$ cat config.mk
export PLATFORM = asap7
export DESIGN_NAME = bresenham_tracer
export DESIGN_NICKNAME = d
export VERILOG_FILES = /design/src/rtl/bresenham_tracer.sv
export SDC_FILE = /design/constraint.sdc
export NUM_CORES = 1
export LEC_CHECK = 0
export BUFFER_PORTS_ARGS = -buffer_cell BUFx4_ASAP7_75t_R
export CAP_MARGIN = 5
export CORE_UTILIZATION = 59
export CORNER = BC
export CTS_CLUSTER_DIAMETER = 30
export DETAILED_ROUTE_END_ITERATION = 8
export GPL_ROUTABILITY_DRIVEN = 0
export PLACE_DENSITY = 0.83
export SLEW_MARGIN = 20
export SYNTH_ARGS = -nofsm -noshare
export SYNTH_HDL_FRONTEND = slang
export SYNTH_SLANG_ARGS = --single-unit
export TNS_END_PERCENT = 20
$ cat constraint.sdc
# times in ps, capacitances in fF
create_clock -name clock -period 520 [get_ports clock]
set_clock_uncertainty 15 [all_clocks]
set_input_delay 26 -clock clock [delete_from_list [all_inputs] [get_ports clock]]
set_output_delay 26 -clock clock [all_outputs]
set_load 1 [all_outputs]
$ cat src/rtl/bresenham_tracer.sv
// Purpose : traces one sensor beam across an occupancy grid, issuing one cell write per
//           cell from the origin (x0,y0) to the hit cell (x1,y1) using Bresenham's line walk.
// Latency : start accepted at edge N, first write strobe possible in cycle N+2; done pulses
//           in the cycle after the final write, together with ready.
// Backpressure: occ_busy high freezes the walk (no strobe, x/y/err held) until it drops.
//
// Ports   : clock/reset (async, active low); start + x0/y0/x1/y1 request a beam (latched
//           on the accepting edge); occ_busy stalls writes; x/y/cell_is_free/bresenham_we
//           form the grid write; ready = able to accept start; done = end-of-beam pulse.
// Option  : define BRESENHAM_SKIP_ORIGIN_EN to suppress the write of the origin cell
//           (the walk still spends one cycle stepping past it); a degenerate beam still
//           writes its single hit cell.
module bresenham_tracer #(
   parameter int X_WIDTH = 5,
   parameter int Y_WIDTH = 4
) (
   input  logic               clock,
   input  logic               reset,
   input  logic               start,
   input  logic [X_WIDTH-1:0] x0,
   input  logic [Y_WIDTH-1:0] y0,
   input  logic [X_WIDTH-1:0] x1,
   input  logic [Y_WIDTH-1:0] y1,
   input  logic               occ_busy,
   output logic [X_WIDTH-1:0] x,
   output logic [Y_WIDTH-1:0] y,
   output logic               cell_is_free,
   output logic               bresenham_we,
   output logic               ready,
   output logic               done
);

   // Two guard bits: one for sign, one so that 2*err never overflows.
   localparam int W = ((X_WIDTH > Y_WIDTH) ? X_WIDTH : Y_WIDTH) + 2;

   typedef enum logic [1:0] {IDLE, SETUP, STEP, FINISH} state_t;

   state_t                state_q, state_d;
   logic [X_WIDTH-1:0]    x0_q, x0_d, x1_q, x1_d, x_q, x_d;
   logic [Y_WIDTH-1:0]    y0_q, y0_d, y1_q, y1_d, y_q, y_d;
   logic signed [W-1:0]   dx_q, dx_d, dy_q, dy_d, err_q, err_d;
   logic                  sx_neg_q, sx_neg_d, sy_neg_q, sy_neg_d;
   logic                  origin_skip;

   logic signed [W-1:0]   x0_e, x1_e, y0_e, y1_e;
   logic signed [W-1:0]   dx_c, dy_c, e2, err_n;
   logic                  at_hit, accept, advance;

   assign x0_e = signed'({{(W-X_WIDTH){1'b0}}, x0_q});
   assign x1_e = signed'({{(W-X_WIDTH){1'b0}}, x1_q});
   assign y0_e = signed'({{(W-Y_WIDTH){1'b0}}, y0_q});
   assign y1_e = signed'({{(W-Y_WIDTH){1'b0}}, y1_q});

   // dx is the positive column span, dy the negated row span.
   assign dx_c = (x1_e >= x0_e) ? (x1_e - x0_e) : (x0_e - x1_e);
   assign dy_c = (y1_e >= y0_e) ? (y0_e - y1_e) : (y1_e - y0_e);
   assign e2   = err_q <<< 1;

   assign at_hit = (x_q == x1_q) && (y_q == y1_q);
   // Ready in FINISH as well, so ready rises together with done.
   assign ready  = (state_q == IDLE) || (state_q == FINISH);
   assign accept = start && ready;

`ifdef BRESENHAM_SKIP_ORIGIN_EN
   logic skip_q, skip_d;
   assign origin_skip = skip_q;
   always_ff @(posedge clock or negedge reset) begin
      if (!reset) skip_q <= 1'b0;
      else        skip_q <= skip_d;
   end
   always_comb begin
      skip_d = skip_q;
      // Arm only for a real line; a degenerate beam must still write its hit cell.
      if (state_q == SETUP)     skip_d = !((x0_q == x1_q) && (y0_q == y1_q));
      else if (state_q == STEP) skip_d = 1'b0;
   end
`else
   assign origin_skip = 1'b0;
`endif

   assign bresenham_we = (state_q == STEP) && !occ_busy && !origin_skip;
   assign cell_is_free = (state_q == STEP) && !at_hit;
   assign done         = (state_q == FINISH);
   assign x            = x_q;
   assign y            = y_q;

   always_comb begin
      state_d  = state_q;
      x0_d     = x0_q;
      y0_d     = y0_q;
      x1_d     = x1_q;
      y1_d     = y1_q;
      x_d      = x_q;
      y_d      = y_q;
      dx_d     = dx_q;
      dy_d     = dy_q;
      err_d    = err_q;
      sx_neg_d = sx_neg_q;
      sy_neg_d = sy_neg_q;
      err_n    = err_q;
      advance  = 1'b0;

      case (state_q)
         IDLE, FINISH: begin
            state_d = IDLE;
            if (accept) begin
               x0_d    = x0;
               y0_d    = y0;
               x1_d    = x1;
               y1_d    = y1;
               state_d = SETUP;
            end
         end
         SETUP: begin
            dx_d     = dx_c;
            dy_d     = dy_c;
            err_d    = dx_c + dy_c;
            sx_neg_d = (x1_q < x0_q);
            sy_neg_d = (y1_q < y0_q);
            x_d      = x0_q;
            y_d      = y0_q;
            state_d  = STEP;
         end
         STEP: begin
            // A skipped origin needs no grid slot, so it steps regardless of occ_busy.
            if (origin_skip) begin
               advance = 1'b1;
            end else if (!occ_busy) begin
               if (at_hit) state_d = FINISH;
               else        advance = 1'b1;
            end
         end
         default: state_d = IDLE;
      endcase

      if (advance) begin
         if (e2 >= dy_q) begin
            err_n = err_n + dy_q;
            x_d   = sx_neg_q ? (x_q - 1'b1) : (x_q + 1'b1);
         end
         if (e2 <= dx_q) begin
            err_n = err_n + dx_q;
            y_d   = sy_neg_q ? (y_q - 1'b1) : (y_q + 1'b1);
         end
         err_d = err_n;
      end
   end

   always_ff @(posedge clock or negedge reset) begin
      if (!reset) begin
         state_q  <= IDLE;
         x0_q     <= '0;
         y0_q     <= '0;
         x1_q     <= '0;
         y1_q     <= '0;
         x_q      <= '0;
         y_q      <= '0;
         dx_q     <= '0;
         dy_q     <= '0;
         err_q    <= '0;
         sx_neg_q <= 1'b0;
         sy_neg_q <= 1'b0;
      end else begin
         state_q  <= state_d;
         x0_q     <= x0_d;
         y0_q     <= y0_d;
         x1_q     <= x1_d;
         y1_q     <= y1_d;
         x_q      <= x_d;
         y_q      <= y_d;
         dx_q     <= dx_d;
         dy_q     <= dy_d;
         err_q    <= err_d;
         sx_neg_q <= sx_neg_d;
         sy_neg_q <= sy_neg_d;
      end
   end

endmodule

[After elaboration in Yosys (flattened, before gate mapping)]
Index checks and enable logic that the tools add are counted.
Word-level totals
  flip-flop bits (word level): 52
Operators by class
  reductions and logical operators: 12
  multiplexer cells: 22
  $add $sub $neg: 11
  $lt $le $gt $ge: 6
  equal/unequal tests: 7
Operators with widths (count)
  $mux 7: 7
  $add 7x7->7: 3
  $mux 5: 4
  $mux 4: 4
  $sub 5x5->6: 2
  $sub 4x4->5: 2
  $ge 7x7->1: 1
  $le 7x7->1: 1
  $pmux 2 s3: 1
  $add 5x1->5 const B: 1
  $eq 5x5->1: 1
  $ge 5x5->1: 1
  $lt 5x5->1: 1
  $sub 5x1->5 const B: 1
  $add 4x1->4 const B: 1
  $eq 2x2->1 const B: 2
  $eq 4x4->1: 1
  $ge 4x4->1: 1
  $logic_and 1x1->1: 4
  $lt 4x4->1: 1
  $mux 1: 4
  $mux 2: 2
  $ne 2x2->1 const B: 2
  $reduce_and 2->1: 2
  7 further kinds: 8

[Longest topological paths before layout]
Gate-level depths: netlist of run 1.
  depth after elaboration: 9
  depth in mapped cells: 16
  mapped depth without buffers: 16

[Worst setup path after synthesis of run 1]
OpenSTA, ideal clock, no wires.
  path type: flip-flop to flip-flop
  start point: register err_q[1]
  end point: register err_q[5]
  arrival time: 357.4 ps
  path buffers: 0
  cell stages (with the launch flop): 15
  clock period less this slack: 377.3 ps
  path slack: 142.7 ps
  path through: DFFASRHQNx1 > INVx1 > FAx1 > INVx1 > FAx1 > INVx1 > FAx1 > XNOR2x2 > OR4x1 > OA211x2 > AO31x2 > OA211x2 > AO221x1 > OR5x1 > AND3x2
On the way
  longest elaborated chain between the ends: 6
  elaborated cells on any way between the ends: 8
  those cells by class: add/sub (2); order compare (2); mux (4)
Ends and longest elaborated chain
  start, declared: line 41  | logic signed [W-1:0] dx_q, dx_d, dy_q, dy_d, err_q, err_d;
  start signal, assigned: line 173  | err_q <= err_d;
  $add 7x7->7 or $ge 7x7->1 (tied branches): line 138, 137
  $mux 7: line 137  | if (e2 >= dy_q) begin
  $mux 7: line 136  | if (advance) begin
  $add 7x7->7: line 142  | err_n = err_n + dx_q;
  $mux 7 (*): line 141  | if (e2 <= dx_q) begin
  $mux 7 (*): line 136
Mark *: on every way between the ends. The rest lies on a longest branch, timed or not. The select of a mux whose other input is x is not followed.
A chain may end at the register's enable or synchronous reset.

[Final worst setup path of run 1]
  start point: register err_q[0]
  end point: register err_q[5]
Same word-level chain as after synthesis.

==> results of run 1 <==
==> worst min path at each step <==
stage	end	startpoint	slack, ps	cells after the start
after global routing	x1_q[3]	x1[3]	7	4
after global placement	y1_q[2]	reset	28	1
final	y0_q[2]	y0[2]	8	4
after detailed placement	x[4]	x[4]	29	1
after floorplan	dx_q[0]	reset	-6	0
after CTS	y0_q[2]	y0[2]	7	4
==> kinds of logic (layout without fill, tap and decap cells) <==
kind of cell | count (synthesis) | in the layout | share of synthesized area [%]
and+or+nand+nor | 132 | 132 | 22.0
AOI/OAI and AO/OA | 128 | 128 | 25.3
buffers and inverters | 75 | 136 | 7.40
DFF | 47 | 47 | 31.5
xor gates and xnor gates | 25 | 25 | 7.09
adders and majority gates | 22 | 22 | 6.65
other | 1 | 47 | 0.0773
==> area by class of cell <==
class,instances,area [µm²]
tap,70,2.04
fill,423,25.9
sequential,47,17.8
clock buffer,8,0.787
multi-input combinational,307,34.5
inverter,55,2.48
timing repair buffer,73,6.31
tie,47,2.06
==> sequential cells by signal (all words and copies together), names as in the netlist <==
name	count
x	5
state_q	2
sy_neg_q	1
y1_q	4
x0_q	5
dy_q	5
x1_q	5
y	4
sx_neg_q	1
dx_q	5
err_q	6
y0_q	4
==> routing by layer <==
layer	vias up	global-route usage, %	wire length, µm
M1	1623	-	-
M2	2434	23.7	386
M3	330	23.2	629
M4	22	2.01	121
M5	0	1.23	13
M6	0	0	0
M7	-	0	0
==> Yosys cell counts (4+ instances only) <==
| cell | number | area (µm²) |
|---|---|---|
| AO21x1 | 53 | 4.64 |
| INVx1 | 52 | 2.27 |
| DFFASRHQNx1 | 47 | 17.8 |
| NOR2x1 | 32 | 2.80 |
| NAND2x1 | 27 | 2.36 |
| AND2x2 | 21 | 1.84 |
| OA21x2 | 16 | 1.63 |
| BUFx2 | 15 | 1.09 |
| OA211x2 | 14 | 1.63 |
| XNOR2x2 | 14 | 2.25 |
| FAx1 | 12 | 2.45 |
| XOR2x2 | 11 | 1.76 |
| MAJx2 | 10 | 1.31 |
| OAI21x1 | 10 | 1.17 |
| AND3x1 | 9 | 0.787 |
| OR4x1 | 9 | 0.919 |
| AND4x1 | 8 | 0.816 |
| OR3x1 | 8 | 0.700 |
| AOI21x1 | 6 | 0.700 |
| OR2x2 | 6 | 0.525 |
| AO221x1 | 5 | 0.729 |
| AO32x1 | 5 | 0.583 |
| AO22x1 | 4 | 0.525 |
==> repair_timing <==
action	4_1_cts	5_1_grt
hold buffers	39	0
setup buffers	0	0
endpoints found under the hold margin	66	0
==> tightest hold or removal path: stages <==
cell and delay [ps]:
BUFx2 10, BUFx4 17, BUFx2 13, AO21x1 14
==> through the flow <==
step / hold slack, ps / cells
after floorplan: -5.90 / 476
after global placement: 28.3 / 560
after detailed placement: 28.9 / 560
after CTS: 7.43 / 607
after global routing: 7.12 / 607
final: 7.68 / 607
==> impl_metrics.tcl, run 1 <==
set metrics [dict create \
    max_freq_ghz 2.47 \
    io_pins 35 \
    grt_use_total_pct 10.4 \
    drc 0 \
    ctsResizeCount 0 \
    rsz0062_at_grt "no" \
    crit_end "err_q[5]" \
    fin_crit_sh_pct 77.8 \
    post-route-min-period_ps 405 \
    dp_hpwl_um 857 \
    rr_startpoint "err_q[0]" \
    cp_slowest_cell "DFFASRHQNx1" \
    cap_violations 0 \
    yosysWarningCount 1 \
    cts_buffers 5 \
    drv_slew 0 \
    avgSynthCellArea_um2 0.132 \
    placementRows 35 \
    worstPathRequired_ps 545 \
    drt-total-wl_um 1150 \
    path_class "flip-flop to flip-flop" \
    drtIter0Drc 84 \
    yosysSeqAreaShare_pct 31.5 \
    grt_pass1_wl_um 1910 \
    cts_root_buf "BUFx2" \
    final_cell_area_um2 66.0 \
    syn_area_um2 56.6 \
    setup_ws_ps 115 \
    critPathTopFamily "compound AO/OA/AOI/OAI gates" \
    worst-path-buf-inv 2 \
    wl_per_cell_um 1.89 \
    final_util_pct 71.9 \
    clkTransAtPathRegs_ps 32 \
    clk_latency_ps 42 \
    slew_headroom_pct 27.0 \
    async_flop_share_pct 100 \
    portBuffers 34 \
    coreArea_um2 91.9 \
    fin_nets 570 \
    areaGrowthSynthToFinish_pct 16.7 \
    final_cell_mix "AO21x1 (53), INVx1 (52), DFFASRHQNx1 (47), TIEHIx1 (47), BUFx2 (45)" \
    final_common_cell "AO21x1" \
    reg2reg_slack_ps 115 \
    outcome "complete, no violations" \
    synth_seq_cells 47 \
    startpoint_type "flip-flop" \
    crit_fanout 7 \
    critPathMaxStageDelay_ps 63 \
    die_y_um 11.8 \
    routed_via_density 7.26 \
    arrival_ps 429 \
    dr.pass1.iters 3 \
    ys.flop_type "DFFASRHQNx1" \
    gr-total-overflow 0 \
    path_common_cell "FAx1" \
    worst_pin_slew_ps 234 \
    start_util_pct 61.6 \
    cts_tree "built" \
    rr_endpoint "err_q[5]" \
    post_dp_cell_area_um2 62.4 \
    cp_num_cells 14 \
    die-area_um2 139 \
    die_w_um 11.8 \
    hold_class "primary input to flip-flop" \
    vias 4409 \
    pre_cts_slack_ps 124 \
    cts.sinks 47 \
    n_antenna_cell 0 \
    finalSetupTns_ps 0 \
    synth_cell_type_count 44 \
    grt_pass1_vias 3998 \
    drive_above_1_share_pct 34.8 \
    crit_path_cell_trace "NOR2x1, FAx1, INVx1, FAx1, INVx1, FAx1, XNOR2x2, OR4x1, OA211x2, AO31x2, OA211x2, AO221x1, OR5x1, AND3x2" \
    hold_viol 0 \
    grt_max_degree 48 \
    end_kind "flip-flop" \
    final-setup-viol-count 0 \
    cp-startpoint "err_q[0]" \
    syn_inst 430 \
    cts_max_level 2 \
    clk_path_buf_depth 2 \
    ant_nets 0 \
    reg2regPathDepth 14 \
]
Power of run 1 is left out: the tool's default activity adds up to more than one toggle a clock period on the data nets, which glitch-free logic cannot reach.
==> run 2: changes to the inputs <==
--- a/config.mk
+++ b/config.mk
@@ -5,14 +5,15 @@
 export SDC_FILE = /design/constraint.sdc
 export NUM_CORES = 1
 export LEC_CHECK = 0
+export ABC_AREA = 1
 export BUFFER_PORTS_ARGS = -buffer_cell BUFx4_ASAP7_75t_R
 export CAP_MARGIN = 5
-export CORE_UTILIZATION = 59
+export CORE_UTILIZATION = 55
 export CORNER = BC
 export CTS_CLUSTER_DIAMETER = 30
 export DETAILED_ROUTE_END_ITERATION = 8
 export GPL_ROUTABILITY_DRIVEN = 0
-export PLACE_DENSITY = 0.83
+export PLACE_DENSITY = 0.82
 export SLEW_MARGIN = 20
 export SYNTH_ARGS = -nofsm -noshare
 export SYNTH_HDL_FRONTEND = slang
==> constraint.sdc (replaced) <==
# times in ps, capacitances in fF
create_clock -name clock -period 364 [get_ports clock]
set_clock_uncertainty 15 [all_clocks]
set_input_delay 18.2 -clock clock [delete_from_list [all_inputs] [get_ports clock]]
set_output_delay 18.2 -clock clock [all_outputs]
set_load 1 [all_outputs]
==> run 2 against run 1 <==
Against the previous run: the flow now finishes with violations (negative hold slack, negative setup slack); utilization down 3.8 points; critical path depth rose by 4; synthesized area rose by 4.5%; synthesized cell count is 13% higher; via count grew 3.3%; flip-flop and latch count stayed put; die area grew 10%; clock-buffer cell count down 2.
==> impl_metrics.tcl, run 2 <==
set metrics [dict create \
    yosysMostFrequentCell "INVx1" \
    top_register "err_q" \
    worstPathRequired_ps 379 \
    slew_headroom_pct 38.6 \
    yosys.area.top_type_share_pct 30.2 \
    worst_hold_slack_ps -1.43 \
    vias 4553 \
    die-area_um2 153 \
    yosysTopAreaCell "DFFASRHQNx1" \
    post-route-min-period_ps 370 \
    yosysWarningCount 1 \
    regArea_um2 17.8 \
    nFillCells 515 \
    path_class "flip-flop to flip-flop" \
    synth_seq_cells 47 \
    drc 0 \
    cts.sinks 47 \
    portBuffers 34 \
    synth_comb_area_leader "simple AND/OR/NAND/NOR gates" \
    clkTransAtPathRegs_ps 36 \
    ant_nets 0 \
    synth-xor-area-share_pct 5.45 \
    async_flop_share_pct 100 \
    n_antenna_cell 0 \
    hold_class "primary input to asynchronous set/reset pin" \
    pre_cts_slack_ps -7.39 \
    grt_max_degree 48 \
    dr.pass1.iters 3 \
    outcome "complete, but fails checks" \
    dp_hpwl_um 909 \
    gr-total-overflow 0 \
    coreArea_um2 106 \
    arrival_ps 385 \
    syn_inst 488 \
    multiInputGateArea_um2 35.9 \
    drt-total-wl_um 1220 \
    crit_path_cell_trace "INVx1, NAND2x1, FAx1, INVx1, NOR2x1, OA21x2, AO21x2, INVx3, NOR2x1, AO21x1, NAND2x1, NAND2x1, XOR2x2, FAx1, FAx1, OA21x2, AOI21x1, AOI22x1" \
    cts_root_buf "BUFx2" \
    setup_ws_ps -5.78 \
    wl_m3_um 681 \
    crit_fanout 5 \
    clk_path_buf_depth 2 \
    cts_tree "built" \
    final-setup-viol-count 1 \
    wl_per_cell_um 1.71 \
    fin_nets 669 \
    drtIter0Drc 119 \
    routedLengthm2_um 390 \
    final_common_cell "INVx1" \
    routed_via_density 6.39 \
    end_kind "flip-flop" \
    largest_reg_flops 6 \
    critPathTopFamily "compound AO/OA/AOI/OAI gates" \
    start_util_pct 55.8 \
    synth_cell_type_count 34 \
    worst-path-buf-inv 3 \
    drv_slew 0 \
    final_util_pct 68.1 \
    placementRows 38 \
    grt_pass1_vias 4502 \
    areaGrowthSynthToFinish_pct 21.9 \
    die_y_um 12.4 \
    drive_above_1_share_pct 28.3 \
    final_cell_mix "INVx1 (78), NOR2x1 (64), BUFx2 (63)" \
    yosysSeqAreaShare_pct 30.2 \
    synth_compound_gate_area_share_pct 24.2 \
    cts_buffers 5 \
    cts_max_level 2 \
    violations "negative hold slack, negative setup slack" \
    rsz0062_at_grt "yes" \
    wl_m4_um 115 \
    io_pins 35 \
    grt_pass1_wl_um 2000 \
    cp_slowest_cell "DFFASRHQNx1" \
    synth_area_leaders "DFFASRHQNx1 (30%), NOR2x1 (9.5%), NAND2x1 (8.3%)" \
    die_w_um 12.4 \
    max_freq_ghz 2.70 \
    fin_crit_sh_pct 102 \
    synthTopCellsByCount "INVx1 (80), NOR2x1 (64), NAND2x1 (56)" \
    syn_area_um2 59.1 \
    hold_viol 2 \
    grt_use_total_pct 10.1 \
    clk_latency_ps 45 \
    yosys.area_share.simple_pct 26.1 \
    synth_fa_ha_area_share_pct 5.03 \
    avgSynthCellArea_um2 0.121 \
    ys.flop_type "DFFASRHQNx1" \
    worst_pin_slew_ps 197 \
    startpoint_type "flip-flop" \
    critPathMaxStageDelay_ps 48 \
    cap_violations 0 \
]
run 2: worst register-to-register path, delay by kind of cell, from the launching register on:
family	cells	stage delay, ps
AOI/OAI and AO/OA	6	102
adders and majority gates	3	75
and+or+nand+nor	5	53
DFF	1	48
buffers and inverters	3	39
xor gates and xnor gates	1	23
run 2: cell type report:
cell class / count / share of cell area, %
Clock inverter: 2 / 0.243
Clock buffer: 6 / 0.830
Timing Repair Buffer: 109 / 12.8
Sequential cell: 47 / 24.7
Multi-Input combinational cell: 338 / 49.8
Tap cell: 76 / 3.08
Inverter: 87 / 5.59
Tie cell: 47 / 2.85
run 2: routing by layer:
metal / up-vias / GRT usage, % / part of all wire, %
M1: 1795 / - / -
M2: 2444 / 20.5 / 32
M3: 284 / 23.3 / 56
M4: 30 / 2.26 / 9.4
M5: 0 / 2.72 / 2.5
M6: 0 / 0 / 0
M7: - / 0 / 0
run 2: kinds of logic after synthesis:
kind of cell | count (synthesis)
simple gates | 171
compound gates | 131
buf+inv | 102
flops | 47
xor+xnor | 20
fa+ha+maj | 16
other cells | 1
run 2: path summary, 6_finish.rpt:
| kind | startpoint | to | slack (ps) | cells after the start |
|---|---|---|---|---|
| hold / removal | reset | x[1] | -1 | 3 |
| setup / recovery | x0_q[0] | err_q[4] | -6 | 18 |
| hold reg to reg | y0_q[1] | y[1] | 39 | 2 |
| max in group asynchronous | reset | y1_q[3] | 279 | 3 |
| setup reg to reg | x0_q[0] | err_q[4] | -6 | 18 |
| min in group clock | start | state_q[0] | 4 | 3 |
run 2: metrics by stage:
| stage | instance area (µm²) | setup TNS (ps) | std cells |
|---|---|---|---|
| 2_1_floorplan | 61.1 | 0 | 534 |
| 3_3_place_gp | 66.5 | 0 | 640 |
| 3_5_place_dp | 66.5 | -7.39 | 640 |
| 4_1_cts | 71.8 | 0 | 709 |
| 5_1_grt | 72.0 | -16.6 | 712 |
| 6_report | 72.0 | -5.78 | 712 |
run 2: what timing repair did:
item / CTS / global route
hold endpoints to repair: 66 / 0
pin swaps: 9 / 3
setup buffers: 3 / 3
hold buffers: 58 / 0
endpoints found under the setup margin: 1 / 1
gates resized for setup: 2 / 0
Power of run 2 is left out for the same reason.
==> run 3: changes to the inputs <==
--- a/config.mk
+++ b/config.mk
@@ -5,7 +5,7 @@
 export SDC_FILE = /design/constraint.sdc
 export NUM_CORES = 1
 export LEC_CHECK = 0
-export ABC_AREA = 1
+export ABC_AREA = 0
 export BUFFER_PORTS_ARGS = -buffer_cell BUFx4_ASAP7_75t_R
 export CAP_MARGIN = 5
 export CORE_UTILIZATION = 55
==> run 3 against run 2 <==
Against the previous run: the run ends with negative setup slack unresolved; final cell count shrank 7.6%; highest routed layer unchanged; sequential share of layout area grew 0.72 points; routed wire length grew 3.2%; clock-buffer cell count is the same; global-route usage shrank 0.27 points; utilization grew 1.3 points; non-clock buffer count grew 13; first-iteration DRC count shrank 21%; flip-flop and latch count is the same; die area shrank 3.6%; via count shrank 0.42%.
==> impl_metrics.tcl, run 3 (synthesis results as in run 1) <==
set metrics [dict create \
    rr_startpoint "err_q[0]" \
    rsz0062_at_grt "yes" \
    wl_m3_um 717 \
    hold_viol 0 \
    cts_max_level 2 \
    placementRows 37 \
    cts_root_buf "BUFx2" \
    startpoint_type "flip-flop" \
    io_pins 35 \
    vias 4534 \
    routedLengthm2_um 390 \
    cts.sinks 47 \
    reg2reg_slack_ps -13 \
    areaGrowthSynthToFinish_pct 23.7 \
    top_register "err_q" \
    regArea_um2 17.8 \
    wl_m4_um 131 \
    dp_hpwl_um 885 \
    start_util_pct 56.1 \
    grt_max_degree 48 \
    crit_fanout 4 \
    drc 0 \
    coreArea_um2 101 \
    path_common_cell "FAx1" \
    drive_above_1_share_pct 40.2 \
    worstPathRequired_ps 389 \
    final-setup-viol-count 2 \
    drv_slew 0 \
    final_common_cell "BUFx2" \
    fin_crit_sh_pct 104 \
    multiInputGateArea_um2 34.5 \
    worst-path-buf-inv 2 \
    clkTransAtPathRegs_ps 29 \
    worst_hold_slack_ps 2.51 \
    critPathMaxStageDelay_ps 48 \
    finalSetupTns_ps -16.6 \
    cts_tree "built" \
    grt_pass1_vias 4150 \
    final_cell_mix "BUFx2 (59), AO21x1 (53), INVx1 (51)" \
    dr.pass1.iters 4 \
    wl_per_cell_um 1.91 \
    setup_ws_ps -13.3 \
    die_w_um 12.1 \
    violations "negative setup slack" \
    drt-total-wl_um 1260 \
    die_y_um 12.1 \
    routed_via_density 6.89 \
    slew_headroom_pct 51.7 \
    cp_slowest_cell "DFFASRHQNx1" \
    portBuffers 34 \
    max_freq_ghz 2.65 \
    gr-total-overflow 0 \
    crit_path_cell_trace "NOR2x1, FAx1, INVx1, FAx1, INVx1, FAx1, XNOR2x2, OR4x1, OA211x2, AO31x2, OA211x2, AO221x1, OR5x1, AND3x2" \
    die-area_um2 147 \
    cts_buffers 5 \
    hold_start "y0[0]" \
    nFillCells 473 \
    min_to "y0_q[0]" \
    clk_path_buf_depth 2 \
    reg2regPathDepth 14 \
    worst_pin_slew_ps 154 \
    fin_nets 619 \
    path_class "flip-flop to flip-flop" \
    hold_class "primary input to flip-flop" \
    hold_path_depth 4 \
    end_kind "flip-flop" \
    ant_nets 0 \
    largest_reg_flops 6 \
    clk_latency_ps 41 \
    drtIter0Drc 94 \
    rr_endpoint "err_q[5]" \
    post-route-min-period_ps 377 \
    grt_use_total_pct 9.83 \
    final_util_pct 69.4 \
    cap_violations 0 \
    outcome "complete, but fails checks" \
    n_antenna_cell 0 \
    grt_pass1_wl_um 1920 \
    arrival_ps 402 \
    critPathTopFamily "compound AO/OA/AOI/OAI gates" \
]
## run 3: final cells by class
cell class,instances,area share (%)
timing repair buffer,122,15.0
clock buffer,6,0.625
tap,74,3.08
sequential,47,25.5
multi-input combinational,307,49.3
tie,47,2.94
inverter,55,3.56
## run 3: what timing repair did
action / in CTS / in global routing
pin swaps: 0 / 9
hold buffers: 39 / 14
gates resized for setup: 0 / 0
hold endpoints to repair: 66 / 14
endpoints found under the setup margin: 2 / 2
setup buffers: 0 / 3
## run 3: layer usage
layer / track usage [%] / share of wire (%) / up-vias
M4: 2.15 / 10 / 24
M2: 21.5 / 31 / 2498
M1: - / - / 1717
M7: 0 / 0 / -
M6: 0 / 0 / 0
M3: 22.2 / 57 / 295
M5: 1.64 / 1.4 / 0
## run 3: worst max-delay path by stage
| stage | cells past startpoint | to | startpoint |
|---|---|---|---|
| after floorplan | 15 | err_q[5] | err_q[0] |
| after global placement | 14 | err_q[5] | dy_q[0] |
| after detailed placement | 14 | err_q[5] | dy_q[0] |
| after CTS | 14 | err_q[5] | dy_q[0] |
| after global routing | 14 | err_q[5] | err_q[0] |
| final | 14 | err_q[5] | err_q[0] |
## run 3: per-stage QoR
stage	cells	worst slack (ps)	area (µm²)
final	658	-13.3	70.0
after global routing	658	-24.2	70.0
after CTS	641	-9.71	68.7
after detailed placement	596	-6.29	65.4
after global placement	596	0.354	65.4
after floorplan	476	-9.66	58.6
## run 3: tightest hold or removal path: stages
cell and delay (ps):
BUFx2 11, BUFx4 17, BUFx2 13, AO21x1 14
Power of run 3 is left out for the same reason.
